<file path="src/rtl/mc_datapath.sv">
// mc_datapath: parametrised multi-cycle datapath running the 3-bit-opcode
// rt/rs/imm instruction set through FETCH/DECODE/EXEC/MEM/WB. Instruction
// and data memories are external and use req/ack handshakes. HALT is sticky
// until reset.
//
// Ports
//   sysclk, sysrst_n          clock (rising edge), async active-low reset
//   imem_req/addr/ack/rdata   instruction fetch handshake, addr = pc
//   dmem_req/we/addr/wdata    data access request (we=1 store)
//   dmem_ack/rdata            data access completion, load data
//   halted                    core stopped in HALT
//   dbg_rsel/dbg_rdata        combinational debug register read
module mc_datapath #(
    parameter int unsigned DATA_W   = 8,
    parameter int unsigned REG_BITS = 1,
    parameter int unsigned IMM_W    = 3,
    parameter int unsigned PC_W     = 8,
    localparam int unsigned INSTR_W = 3 + 2 * REG_BITS + IMM_W
) (
    input  logic                sysclk,
    input  logic                sysrst_n,
    output logic                imem_req,
    output logic [PC_W-1:0]     imem_addr,
    input  logic                imem_ack,
    input  logic [INSTR_W-1:0]  imem_rdata,
    output logic                dmem_req,
    output logic                dmem_we,
    output logic [DATA_W-1:0]   dmem_addr,
    output logic [DATA_W-1:0]   dmem_wdata,
    input  logic                dmem_ack,
    input  logic [DATA_W-1:0]   dmem_rdata,
    output logic                halted,
    input  logic [REG_BITS-1:0] dbg_rsel,
    output logic [DATA_W-1:0]   dbg_rdata
);

    localparam int unsigned NREG = 1 << REG_BITS;

    localparam logic [2:0] OP_ADD  = 3'b000;
    localparam logic [2:0] OP_SUB  = 3'b001;
    localparam logic [2:0] OP_ADDI = 3'b010;
    localparam logic [2:0] OP_NAND = 3'b011;
    localparam logic [2:0] OP_LW   = 3'b100;
    localparam logic [2:0] OP_SW   = 3'b101;
    localparam logic [2:0] OP_BEQ  = 3'b110;
    localparam logic [2:0] OP_HALT = 3'b111;

    typedef enum logic [2:0] {
        S_FETCH  = 3'd0,
        S_DECODE = 3'd1,
        S_EXEC   = 3'd2,
        S_MEM    = 3'd3,
        S_WB     = 3'd4,
        S_HALT   = 3'd5
    } state_t;

    state_t                r_state;
    state_t                w_next;

    logic [PC_W-1:0]       r_pc;
    logic [INSTR_W-1:0]    r_ir;
    logic [DATA_W-1:0]     r_a;
    logic [DATA_W-1:0]     r_b;
    logic [DATA_W-1:0]     r_aluout;
    logic [DATA_W-1:0]     r_mdr;
    logic [DATA_W-1:0]     r_regs [NREG];

    logic                  r_imem_req;
    logic                  r_dmem_req;
    logic                  r_dmem_we;
    logic                  r_halted;

    logic                  w_imem_req_nxt;
    logic                  w_dmem_req_nxt;
    logic                  w_dmem_we_nxt;
    logic                  w_halted_nxt;

    logic [2:0]            w_op;
    logic [REG_BITS-1:0]   w_rt;
    logic [REG_BITS-1:0]   w_rs;
    logic [IMM_W-1:0]      w_imm;
    logic [DATA_W-1:0]     w_imm_d;
    logic [PC_W-1:0]       w_imm_pc;
    logic [DATA_W-1:0]     w_alu;
    logic                  w_iack;
    logic                  w_dack;

    // Instruction field decode and immediate sign extension
    assign w_op     = r_ir[INSTR_W-1 -: 3];
    assign w_rt     = r_ir[INSTR_W-4 -: REG_BITS];
    assign w_rs     = r_ir[IMM_W+REG_BITS-1 -: REG_BITS];
    assign w_imm    = r_ir[IMM_W-1:0];
    assign w_imm_d  = {{(DATA_W-IMM_W){w_imm[IMM_W-1]}}, w_imm};
    assign w_imm_pc = {{(PC_W-IMM_W){w_imm[IMM_W-1]}}, w_imm};

    // Acks only count while the matching request is actually driven
    assign w_iack = r_imem_req & imem_ack;
    assign w_dack = r_dmem_req & dmem_ack;

    // ALU; memory ops use B + sext(imm) as the effective address
    always_comb begin
        w_alu = '0;
        case (w_op)
            OP_ADD:       w_alu = r_a + r_b;
            OP_SUB:       w_alu = r_a - r_b;
            OP_ADDI:      w_alu = r_a + w_imm_d;
            OP_NAND:      w_alu = ~(r_a & r_b);
            OP_LW, OP_SW: w_alu = r_b + w_imm_d;
            default:      w_alu = '0;
        endcase
    end

    // State register
    always_ff @(posedge sysclk or negedge sysrst_n) begin
        if (!sysrst_n) begin
            r_state <= S_FETCH;
        end else begin
            r_state <= w_next;
        end
    end

    // Next-state logic
    always_comb begin
        w_next = r_state;
        case (r_state)
            S_FETCH:  if (w_iack) w_next = S_DECODE;
            S_DECODE: w_next = (w_op == OP_HALT) ? S_HALT : S_EXEC;
            S_EXEC: begin
                if (w_op == OP_BEQ)                        w_next = S_FETCH;
                else if (w_op == OP_LW || w_op == OP_SW)   w_next = S_MEM;
                else                                       w_next = S_WB;
            end
            S_MEM:    if (w_dack) w_next = (w_op == OP_LW) ? S_WB : S_FETCH;
            S_WB:     w_next = S_FETCH;
            S_HALT:   w_next = S_HALT;
            default:  w_next = S_FETCH;
        endcase
    end

    // Output logic: next values of the registered handshake/status outputs
    always_comb begin
        w_imem_req_nxt = 1'b0;
        w_dmem_req_nxt = 1'b0;
        w_dmem_we_nxt  = 1'b0;
        w_halted_nxt   = 1'b0;
        case (w_next)
            S_FETCH: w_imem_req_nxt = 1'b1;
            S_MEM: begin
                w_dmem_req_nxt = 1'b1;
                w_dmem_we_nxt  = (w_op == OP_SW);
            end
            S_HALT:  w_halted_nxt = 1'b1;
            default: ;
        endcase
    end

    // Output registers; after reset the FETCH request rises on the first edge
    always_ff @(posedge sysclk or negedge sysrst_n) begin
        if (!sysrst_n) begin
            r_imem_req <= 1'b0;
            r_dmem_req <= 1'b0;
            r_dmem_we  <= 1'b0;
            r_halted   <= 1'b0;
        end else begin
            r_imem_req <= w_imem_req_nxt;
            r_dmem_req <= w_dmem_req_nxt;
            r_dmem_we  <= w_dmem_we_nxt;
            r_halted   <= w_halted_nxt;
        end
    end

    // Datapath registers, register file written only in WB
    always_ff @(posedge sysclk or negedge sysrst_n) begin
        if (!sysrst_n) begin
            r_pc     <= '0;
            r_ir     <= '0;
            r_a      <= '0;
            r_b      <= '0;
            r_aluout <= '0;
            r_mdr    <= '0;
            for (int i = 0; i < NREG; i++) begin
                r_regs[i] <= '0;
            end
        end else begin
            case (r_state)
                S_FETCH: begin
                    if (w_iack) begin
                        r_ir <= imem_rdata;
                        r_pc <= r_pc + PC_W'(1);
                    end
                end
                S_DECODE: begin
                    r_a <= r_regs[w_rt];
                    r_b <= r_regs[w_rs];
                end
                S_EXEC: begin
                    r_aluout <= w_alu;
                    // pc already points past the branch
                    if (w_op == OP_BEQ && r_a == r_b) begin
                        r_pc <= r_pc + w_imm_pc;
                    end
                end
                S_MEM: begin
                    if (w_dack && w_op == OP_LW) begin
                        r_mdr <= dmem_rdata;
                    end
                end
                S_WB: begin
                    r_regs[w_rt] <= (w_op == OP_LW) ? r_mdr : r_aluout;
                end
                default: ;
            endcase
        end
    end

    assign imem_req   = r_imem_req;
    assign imem_addr  = r_pc;
    assign dmem_req   = r_dmem_req;
    assign dmem_we    = r_dmem_we;
    assign dmem_addr  = r_aluout;
    assign dmem_wdata = r_a;
    assign halted     = r_halted;
    assign dbg_rdata  = r_regs[dbg_rsel];

endmodule
</file>
<file path="config.mk">
export PLATFORM = ihp-sg13g2
export DESIGN_NAME = mc_datapath
export DESIGN_NICKNAME = d
export VERILOG_FILES = /design/src/rtl/mc_datapath.sv
export SDC_FILE = /design/constraint.sdc
export NUM_CORES = 1
export LEC_CHECK = 0
export BUFFER_PORTS_ARGS = -buffer_cell sg13g2_buf_4
export CAP_MARGIN = 10
export CORE_MARGIN = 20
export CORE_UTILIZATION = 45
export CTS_CLUSTER_SIZE = 8
export DETAILED_ROUTE_END_ITERATION = 10
export PLACE_DENSITY_LB_ADDON = 0.25
export SLEW_MARGIN = 20
export SYNTH_ARGS = -nofsm -noshare
export SYNTH_HDL_FRONTEND = slang
export SYNTH_SLANG_ARGS = --single-unit
</file>
<file path="constraint.sdc">
create_clock -name sysclk -period 1.7 [get_ports sysclk]
set_input_delay 0.085 -clock sysclk [delete_from_list [all_inputs] [get_ports sysclk]]
set_output_delay 0.085 -clock sysclk [all_outputs]
set_load 0.02 [all_outputs]
</file>
==> results by group, run 1 <==
Die
  • Core area: between 15000 and 20000 µm²
  • Die height: about 180 µm
  • I/O pin cnt: 57
  • Overall die width: 177.3 µm
  • TAP cells: 0
  • Die area: 31450 µm²
  • Core Rows: 35
  • Starting Density: 0.4690

STA
  • Fin crit period: ~1.6 ns
  • Final hold vios: 0
  • Clk_skew: slightly above 0.008 ns
  • Fin. max-slew vios: 0
  • Hold Slack: roughly 0.16 ns
  • TNS Setup: 0 ns
  • Endpoints failing setup: 0
  • Max Clk Rate: 622.7 MHz
  • Worst slew margin: 0.8796
  • Pins over their fanout limit: 1
  • Least-Margin Pin Slew: ~0.30 ns
  • Period utilisation layout: 0.9446

Clock network
  • CTS Buf Count: 17
  • CTS tree: done
  • Clock Latency Late Sink: about 0.33 ns
  • Bufs on Longest Clock Path: 2
  • Root buf cell: buf_4
  • Htree depth: 4
  • CTS sink count: 71
  • Clk slew on worst S/H paths: about 0.030 ns

Place
  • Port bufs: between 50 and 60
  • Post-detail-place hpwl: between 10000 and 15000 µm
  • Routability Congestion: approximately 0.5
  • Placed Cells: between 600 and 700

Setup path
  • Worst EP required: 1.91 ns
  • WP data arrival: 1.82 ns
  • Crit path capture type: flop
  • Maximum fanout along the worst path: 6
  • Crit Path Category: flop to flop
  • Worst setup SP type: flop

Power
  • Final Power: ~9 mW
  • P per Cell Area: around 900 nW/µm²
  • VDD IR-drop max: approximately 23 mV
  • Lkg Pwr: 560.1 nW

Global routing
  • Vias in the first global route: ~4400
  • Global-route wire length before repair: around 30000 µm
  • Largest net degree at the start of global routing: 17
  • Tot GR Track Use: 0.08173
  • Initial antenna violation count: 0
  • Total gr overflow: 0

Synthesis
  • Compound-Gate Fraction of Synth Area: 0.1395
  • Syn Nets: 572
  • Main flop type after synthesis: dfrbpq_1
  • Syn Inst Count: 551
  • Syn avg cell area: 15.40 µm²
  • Count of cell types in the netlist: 35
  • #FFs+latches synth: 71
  • Post-synth top area share: 0.4098
  • Post-synth top cells: dfrbpq_1 (71), mux2_1 (57), nand2_1 (56), o21ai_1 (47), nor2_1 (42)
  • Yosys warning count: 1
  • Synthesized area: between 8000 and 9000 µm²
  • Seq/Total Area, Yosys: 0.4098
  • Post-synthesis simple-gate area fraction: 0.2097
  • Synth area leader: dfrbpq_1
  • Main combinational cell family by area after synthesis: simple AND/OR/NAND/NOR gates
  • XOR/XNOR Fraction of Synth Area: 0.05131
  • Most frequent cell after synthesis: dfrbpq_1
  • Post-synthesis mux area share: 0.1242
  • Synth area leaders: dfrbpq_1 (41%), mux2_1 (12%), o21ai_1 (5.0%), nand2_1 (4.8%), a21oi_1 (4.2%)

Status
  • Failing checks: fanout limit
  • Outcome: finished with violations

Drt
  • Via density: about 6.5
  • Via count: about 4400
  • ANT nets after route: 0
  • DRT Pass-1 Iters: 4
  • Wire per inst: around 28 µm
  • Final WL: roughly 19000 µm
  • Initial drt markers: between 200 and 300
  • Residual DRC count: 0

Layout
  • Non-filler instance count after layout: around 680
  • Fill cells: 1007
  • Util after Layout: 0.5600
  • Share of layout cells above drive strength 1: 0.1304
  • Layout area overhead: 19.41%
  • Nets: 689
  • Inserted Diodes: 0

Hold path
  • Min-Delay Path Class: primary input to flop

Flow run
  • Max Cap Viol: 0
[metrics by stage]
step	setup WS, ns	cell area (µm²)
CTS	0.08032	10080
floorplan	0.2818	8488
global route	-0.01194	10140
finish	0.09420	10140
detailed placement	0.09647	9360
global placement	0.1069	9360
[cells by family after synthesis]
family,Yosys count
compound gates,118
xor+xnor,30
buf+inv,71
flops,71
mux,58
simple gates,203
[power breakdown]
part	internal, mW	total (mW)	switching, mW
sequential	3.17	3.65	0.475
clock	0.724	1.22	0.492
combinational	1.91	4.22	2.30
total	5.81	9.08	3.27
[state kept, by name (all words and copies together) (netlist names)]
name,count
r_ir,8
halted,1
r_state,3
dmem_we,1
r_regs,16
dmem_addr,8
dmem_wdata,8
imem_req,1
r_mdr,8
dmem_req,1
r_b,8
imem_addr,8
[critical path, cell delays in order (launching register included)]
cell      delay [ns]
dfrbpq_1        0.18
nor2b_2         0.17
mux2_2          0.24
o21ai_1         0.21
nand2_2         0.17
buf_1           0.10
nand4_1         0.04
nor2b_1         0.11
nand4_1         0.13
mux2_1          0.14
[final cells by class]
| class | count | area [µm²] | share of cell area |
|---|---|---|---|
| Multi-Input combinational cell | 409 | 4454 | 0.4395 |
| Sequential cell | 71 | 3480 | 0.3434 |
| Timing Repair Buffer | 145 | 1629 | 0.1608 |
| Clock buffer | 17 | 391.9 | 0.03867 |
| Inverter | 24 | 130.6 | 0.01289 |
| Clock inverter | 9 | 48.99 | 0.004834 |
[placed cells by master, fill, tap and decap left out, types with 10 or more instances in the layout]
master,netlist,routed
a21oi_1,39,39
a221oi_1,12,12
a22oi_1,14,14
and2_1,10,10
buf_1,31,66
buf_4,2,58
buf_8,3,16
dfrbpq_1,71,70
dlygate4sd3_1,0,17
inv_1,24,33
mux2_1,57,57
nand2_1,56,56
nand3_1,15,15
nor2_1,42,42
nor2b_1,20,20
nor3_1,11,11
o21ai_1,47,47
xnor2_1,20,20
xor2_1,10,10
[path summary, 6_finish.rpt]
path / start / end / slack, ns / cells past startpoint
max in group asynchronous: sysrst_n / r_regs[12] / 0.86 / 4
setup reg to reg: r_ir[7] / dmem_addr[5] / 0.09 / 9
min in group asynchronous: sysrst_n / halted / 0.35 / 2
hold / removal: imem_ack / r_state[0] / 0.16 / 4
setup / recovery: r_ir[7] / dmem_addr[5] / 0.09 / 9
hold reg to reg: imem_addr[7] / imem_addr[7] / 0.30 / 1
[timing repair]
action / 4_1_cts / 5_1_grt
hold buffers: 17 / 0
setup endpoints to repair: 0 / 4
gates resized for setup: 0 / 3
hold endpoints to repair: 19 / 0
setup buffers: 0 / 7
[per-layer routing]
layer	up-vias	global-route usage	wire [µm]
Metal1	2200	-	-
Metal3	143	0.1254	8090
Metal4	0	0.001017	890
Metal2	2042	0.2106	9793
Metal5	-	0	0
Note: power is estimated with default switching activity, not from simulation.
==> run 2: changes to the inputs <==
- CORE_ASPECT_RATIO: default -> 1.25
- SLEW_MARGIN: 20 -> 0
- clock period: 1.7 -> 1.66 ns (I/O delays scaled with it)
==> run 2 against run 1 <==
- the run still ends with fanout limit unresolved
- total power up 12%
- sequential share of layout area down 1.5 points
- combinational power up 3%
- register-to-register slack about the same
- wire length down 1.3%
==> results by group, run 2 (synthesis gave the netlist of run 1 again) <==
Status
  • Outcome: finished with violations
  • Failing checks: fanout limit

STA
  • Worst slew margin: 0.8616
  • Fin crit period: between 1.5 and 2 ns
  • Endpoints failing setup: 0
  • Clk_skew: 0.01355 ns
  • Final hold vios: 0
  • Period utilisation layout: 0.9363
  • Fin. max-slew vios: 0
  • Least-Margin Pin Slew: around 0.35 ns
  • RSZ-0062 raised after global routing: no
  • Pins over their fanout limit: 1
  • Max Clk Rate: ~640 MHz
  • TNS Setup: 0 ns

Clock network
  • Htree depth: 4
  • CTS tree: done
  • CTS sink count: between 70 and 80
  • Clk slew on worst S/H paths: about 0.030 ns
  • Root buf cell: buf_8
  • CTS Buf Count: 17
  • Bufs on Longest Clock Path: 2
  • Clock Latency Late Sink: roughly 0.30 ns

Setup path
  • Crit path top cell by count: a221oi_1
  • Worst r2r src: dmem_wdata[2]
  • Slowest CP cell: dfrbpq_1
  • Worst EP required: approximately 1.8 ns
  • Critical path's largest stage delay: roughly 0.23 ns
  • Crit Path Category: flop to flop
  • WP data arrival: around 1.7 ns
  • Maximum fanout along the worst path: 6
  • Crit path capture type: flop
  • Worst setup SP type: flop
  • Crit-path cells: buf_1 -> nand4_1 -> or3_1 -> a221oi_1 -> xor2_1 -> a221oi_1 -> and4_1 -> a22oi_1
  • CP startpoint: dmem_wdata[2]

Die
  • Core Rows: 39
  • Starting Density: 0.4704
  • Overall die width: ~160 µm
  • Core area: approximately 18000 µm²
  • Die height: 193.6 µm
  • I/O pin cnt: between 50 and 60
  • TAP cells: 0
  • Die area: ~32000 µm²

Hold path
  • Hold_sp: imem_ack
  • Min-Delay Path Class: primary input to flop

Global routing
  • Vias in the first global route: roughly 4500
  • Total gr overflow: 0
  • Largest net degree at the start of global routing: 17
  • Global-route wire length before repair: approximately 30000 µm
  • Initial antenna violation count: 0
  • Tot GR Track Use: 0.08330

Drt
  • Metal4 WL post-DR: 1157 µm
  • Residual DRC count: 0
  • DRT Pass-1 Iters: 4
  • ANT nets after route: 0
  • Initial drt markers: approximately 230
  • Via density: 6.474
  • Final WL: about 19000 µm
  • WL Metal3: 7744 µm
  • Wire per inst: between 20 and 30 µm
  • Metal2 Wirelength: 9584 µm
  • Via count: between 4000 and 5000

Layout
  • Most flops, register: r_regs
  • Util after Layout: 0.5873
  • Commonest non-fill, non-tap cell in the layout: dfrbpq_1
  • Most frequent cells in the layout: dfrbpq_1 (71), buf_1 (64), mux2_1 (57), buf_4 (56), nand2_1 (55)
  • Nets: just under 700
  • Layout area overhead: 24.86%
  • Largest register FFs: 16
  • Inserted Diodes: 0
  • Share of layout cells above drive strength 1: 0.1466
  • Post-route cell area: 10600 µm²

Place
  • Port bufs: between 50 and 60
  • Post-detail-place hpwl: roughly 15000 µm
  • Area post-placement: between 9000 and 10000 µm²
  • Routability Congestion: between 0.5 and 0.6

Power
  • Final Power: about 10 mW
  • VDD IR-drop max: approximately 27 mV
  • Lkg Pwr: around 540 nW
  • P per Cell Area: about 960 nW/µm²

Flow run
  • Max Cap Viol: 0
## run 2: cell types whose count changed in the layout (fill, tap and decap cells not counted), moves of 2 or more
cell	before	now
buf_1	66	64
buf_16	0	16
buf_2	5	13
buf_4	58	56
buf_8	16	3
## run 2: path summary, 6_finish.rpt
path | end | slack, ns | cells after the start
worst min-delay path | r_ir[3] | 0.18 | 3
min in group asynchronous | r_ir[0] | 0.39 | 2
max in group asynchronous | dmem_wdata[5] | 0.70 | 4
worst max-delay path | dmem_addr[7] | 0.11 | 8
worst max register to register | dmem_addr[7] | 0.11 | 8
worst min register to register | imem_addr[7] | 0.30 | 1
## run 2: repair_timing
item                                    in CTS  in global routing
setup buffers                                0                  4
endpoints found under the setup margin       4                 30
pin swaps                                    0                  4
gates resized for setup                      1                  8
endpoints found under the hold margin       16                  3
hold buffers                                16                  1
## run 2: routing by layer
metal,vias up,part of all wire,track usage
Metal1,2223,-,-
Metal2,2018,0.52,0.2202
Metal3,168,0.42,0.1218
Metal4,6,0.062,0.003801
Metal5,-,0.0024,0
## run 2: layout make-up
type / instances / area, µm²
clock buffers: 17 / 749.3
clock inverters: 9 / 48.99
fillers: 969 / 7446
inverters: 24 / 132.5
multi-input cells: 409 / 4469
flip-flops and latches: 71 / 3478
repair buffers: 152 / 1720
## run 2: through the flow
stage                     cells  worst slack (ns)  hold slack [ns]
after floorplan             551            0.2418           0.1786
after global placement      635           0.03630           0.2471
after detailed placement    635          0.004351           0.2488
after CTS                   677           0.04356         0.003393
after global routing        682         0.0002269           0.1461
final                       682            0.1058           0.1754
## run 2: power by group
group / total [mW] / switching [mW] / internal [mW]
logic: 4.35 / 2.34 / 2.01
clock network: 2.05 / 0.592 / 1.46
registers: 3.74 / 0.487 / 3.25
## run 2: critical path: cells and delay by family, from the launching register on
| kind | cells | cell delay, ns |
|---|---|---|
| AND/OR/NAND/NOR | 3 | 0.56 |
| flip-flops | 1 | 0.23 |
| AO/OA/AOI/OAI | 3 | 0.38 |
| XOR/XNOR | 1 | 0.10 |
| buffers and inverters | 1 | 0.16 |
==> run 3: changes to the inputs <==
- CORE_UTILIZATION: 45 -> 30
- REMOVE_ABC_BUFFERS: default -> 1
==> run 3 against run 2 <==
- the run still ends with fanout limit unresolved
- setup slack worse by 0.0089 ns
- wire length is 5.3% higher
- total power is 0.48% higher
- combinational power hardly changed
- global-route usage is 2.1 points lower
- sequential cell count stayed put
==> results by group, run 3 (synthesis gave the netlist of run 1 again) <==
Die
  • Die height: between 200 and 250 µm
  • Die area: about 43000 µm²
  • Starting Density: 0.3050
  • Core area: between 20000 and 30000 µm²
  • Overall die width: between 150 and 200 µm
  • I/O pin cnt: 57
  • Core Rows: 49
  • TAP cells: 0

Power
  • P per Cell Area: ~960 nW/µm²
  • Lkg Pwr: between 1000 and 1500 nW
  • VDD IR-drop max: between 40 and 50 mV

STA
  • Endpoints failing setup: 0
  • Max Clk Rate: 639.8 MHz
  • Pins over their fanout limit: 1
  • RSZ-0062 raised after global routing: yes
  • Worst Setup Slack, final: roughly 0.097 ns
  • Fin crit period: 1.563 ns
  • Period utilisation layout: 0.9416
  • Final hold vios: 0
  • Fin. max-slew vios: 0
  • Least-Margin Pin Slew: 0.3004 ns
  • Worst slew margin: 0.8802
  • Clk_skew: just over 0.007 ns
  • TNS Setup: 0 ns

Drt
  • Residual DRC count: 0
  • Metal4 WL post-DR: roughly 500 µm
  • Via density: 6.226
  • ANT nets after route: 0
  • WL Metal3: ~8300 µm
  • Wire per inst: roughly 28 µm
  • Via count: around 4300
  • Metal2 Wirelength: 10680 µm
  • DRT Pass-1 Iters: 5
  • Final WL: 19510 µm
  • Initial drt markers: ~220

Clock network
  • Htree depth: 4
  • Bufs on Longest Clock Path: 2
  • CTS tree: done
  • Clock Latency Late Sink: 0.30 ns
  • Clk slew on worst S/H paths: roughly 0.03 ns
  • CTS Buf Count: 17
  • CTS sink count: a little over 70
  • Root buf cell: buf_8

Setup path
  • WP data arrival: around 1.7 ns
  • Worst setup SP type: flop
  • Worst EP required: around 1.8 ns
  • Crit path capture type: flop
  • Crit Path Category: flop to flop
  • Maximum fanout along the worst path: 7

Place
  • Post-detail-place hpwl: about 16000 µm
  • Port bufs: between 50 and 60
  • Routability Congestion: 0.5029
  • Area post-placement: 9477 µm²
  • Dpl ws: 0.01476 ns
  • Placed Cells: between 600 and 700

Flow run
  • Max Cap Viol: 0

Layout
  • Nets: around 700
  • Most frequent cells in the layout: buf_1 (75), dfrbpq_1 (71), buf_4 (59), mux2_1 (57), nand2_1 (55)
  • Commonest non-fill, non-tap cell in the layout: buf_1
  • Fill cells: between 1500 and 2000
  • Share of layout cells above drive strength 1: 0.1299
  • Largest register FFs: 16
  • Post-route cell area: roughly 11000 µm²
  • Layout area overhead: 24.65%
  • Most flops, register: r_regs
  • Util after Layout: 0.3802
  • Inserted Diodes: 0
  • Non-filler instance count after layout: roughly 690

Status
  • Failing checks: fanout limit
  • Outcome: finished with violations

Global routing
  • Initial antenna violation count: 0
  • Vias in the first global route: between 4000 and 5000
  • Global-route wire length before repair: between 30000 and 40000 µm
  • Total gr overflow: 0
  • Tot GR Track Use: 0.06182
  • Largest net degree at the start of global routing: 17

Hold path
  • Min-Delay Path Class: primary input to flop
[run 3: cell types whose count changed in the layout (fill, tap and decap cells not counted), moves of 2 or more]
| cell | delta |
|---|---|
| buf_1 | +11 |
| buf_4 | +3 |
| buf_8 | -2 |
| buf_2 | -9 |
[run 3: per-layer routing]
layer   GRT usage  part of all wire
Metal2     0.1628              0.55
Metal3    0.09275              0.43
Metal4          0             0.026
Metal5          0          0.000051
[run 3: timing repair]
action / in CTS / in global routing
endpoints found under the setup margin: 0 / 11
setup buffers: 0 / 1
hold buffers: 17 / 0
gates resized for setup: 0 / 6
endpoints found under the hold margin: 19 / 0
[run 3: worst max-delay path, cell delays in order (launching register included)]
cell	delay (ns)
dfrbpq_1	0.22
buf_4	0.14
nand2_1	0.10
o21ai_1	0.13
nand2_2	0.11
buf_1	0.14
nand2_1	0.06
a21oi_1	0.10
xor2_1	0.12
a221oi_1	0.21
a22oi_1	0.10
[run 3: cell type report]
class | count | area [µm²] | share of cell area
multi-input combinational | 409 | 4458 | 0.4214
inverter | 24 | 130.6 | 0.01235
clock inverter | 9 | 48.99 | 0.004630
sequential | 71 | 3478 | 0.3288
clock buffer | 17 | 749.3 | 0.07083
timing repair buffer | 155 | 1715 | 0.1621
[run 3: report_power, final]
group          switching [mW]  total, mW  internal, mW
combinational            2.38       4.38          2.00
clock                   0.628       2.09          1.46
sequential              0.475       3.73          3.25
[run 3: path summary, 6_finish.rpt]
| check | from | to | slack (ns) | depth (start not counted) |
|---|---|---|---|---|
| min in group asynchronous | sysrst_n | dmem_addr[1] | 0.36 | 2 |
| worst max-delay path | r_b[2] | dmem_addr[4] | 0.1 | 10 |
| worst min register to register | imem_addr[7] | imem_addr[7] | 0.28 | 1 |
| max in group asynchronous | sysrst_n | imem_addr[0] | 0.77 | 4 |
| worst max register to register | r_b[2] | dmem_addr[4] | 0.1 | 10 |
| worst min-delay path | imem_ack | r_ir[3] | 0.14 | 3 |
[run 3: stage by stage]
step                hold slack [ns]  total power [mW]
finish                       0.1437             10.19
CTS                          0.1286             10.23
floorplan                    0.1786             6.373
detailed placement           0.2481             8.071
global route                 0.1277             10.80
global placement             0.2487             8.016
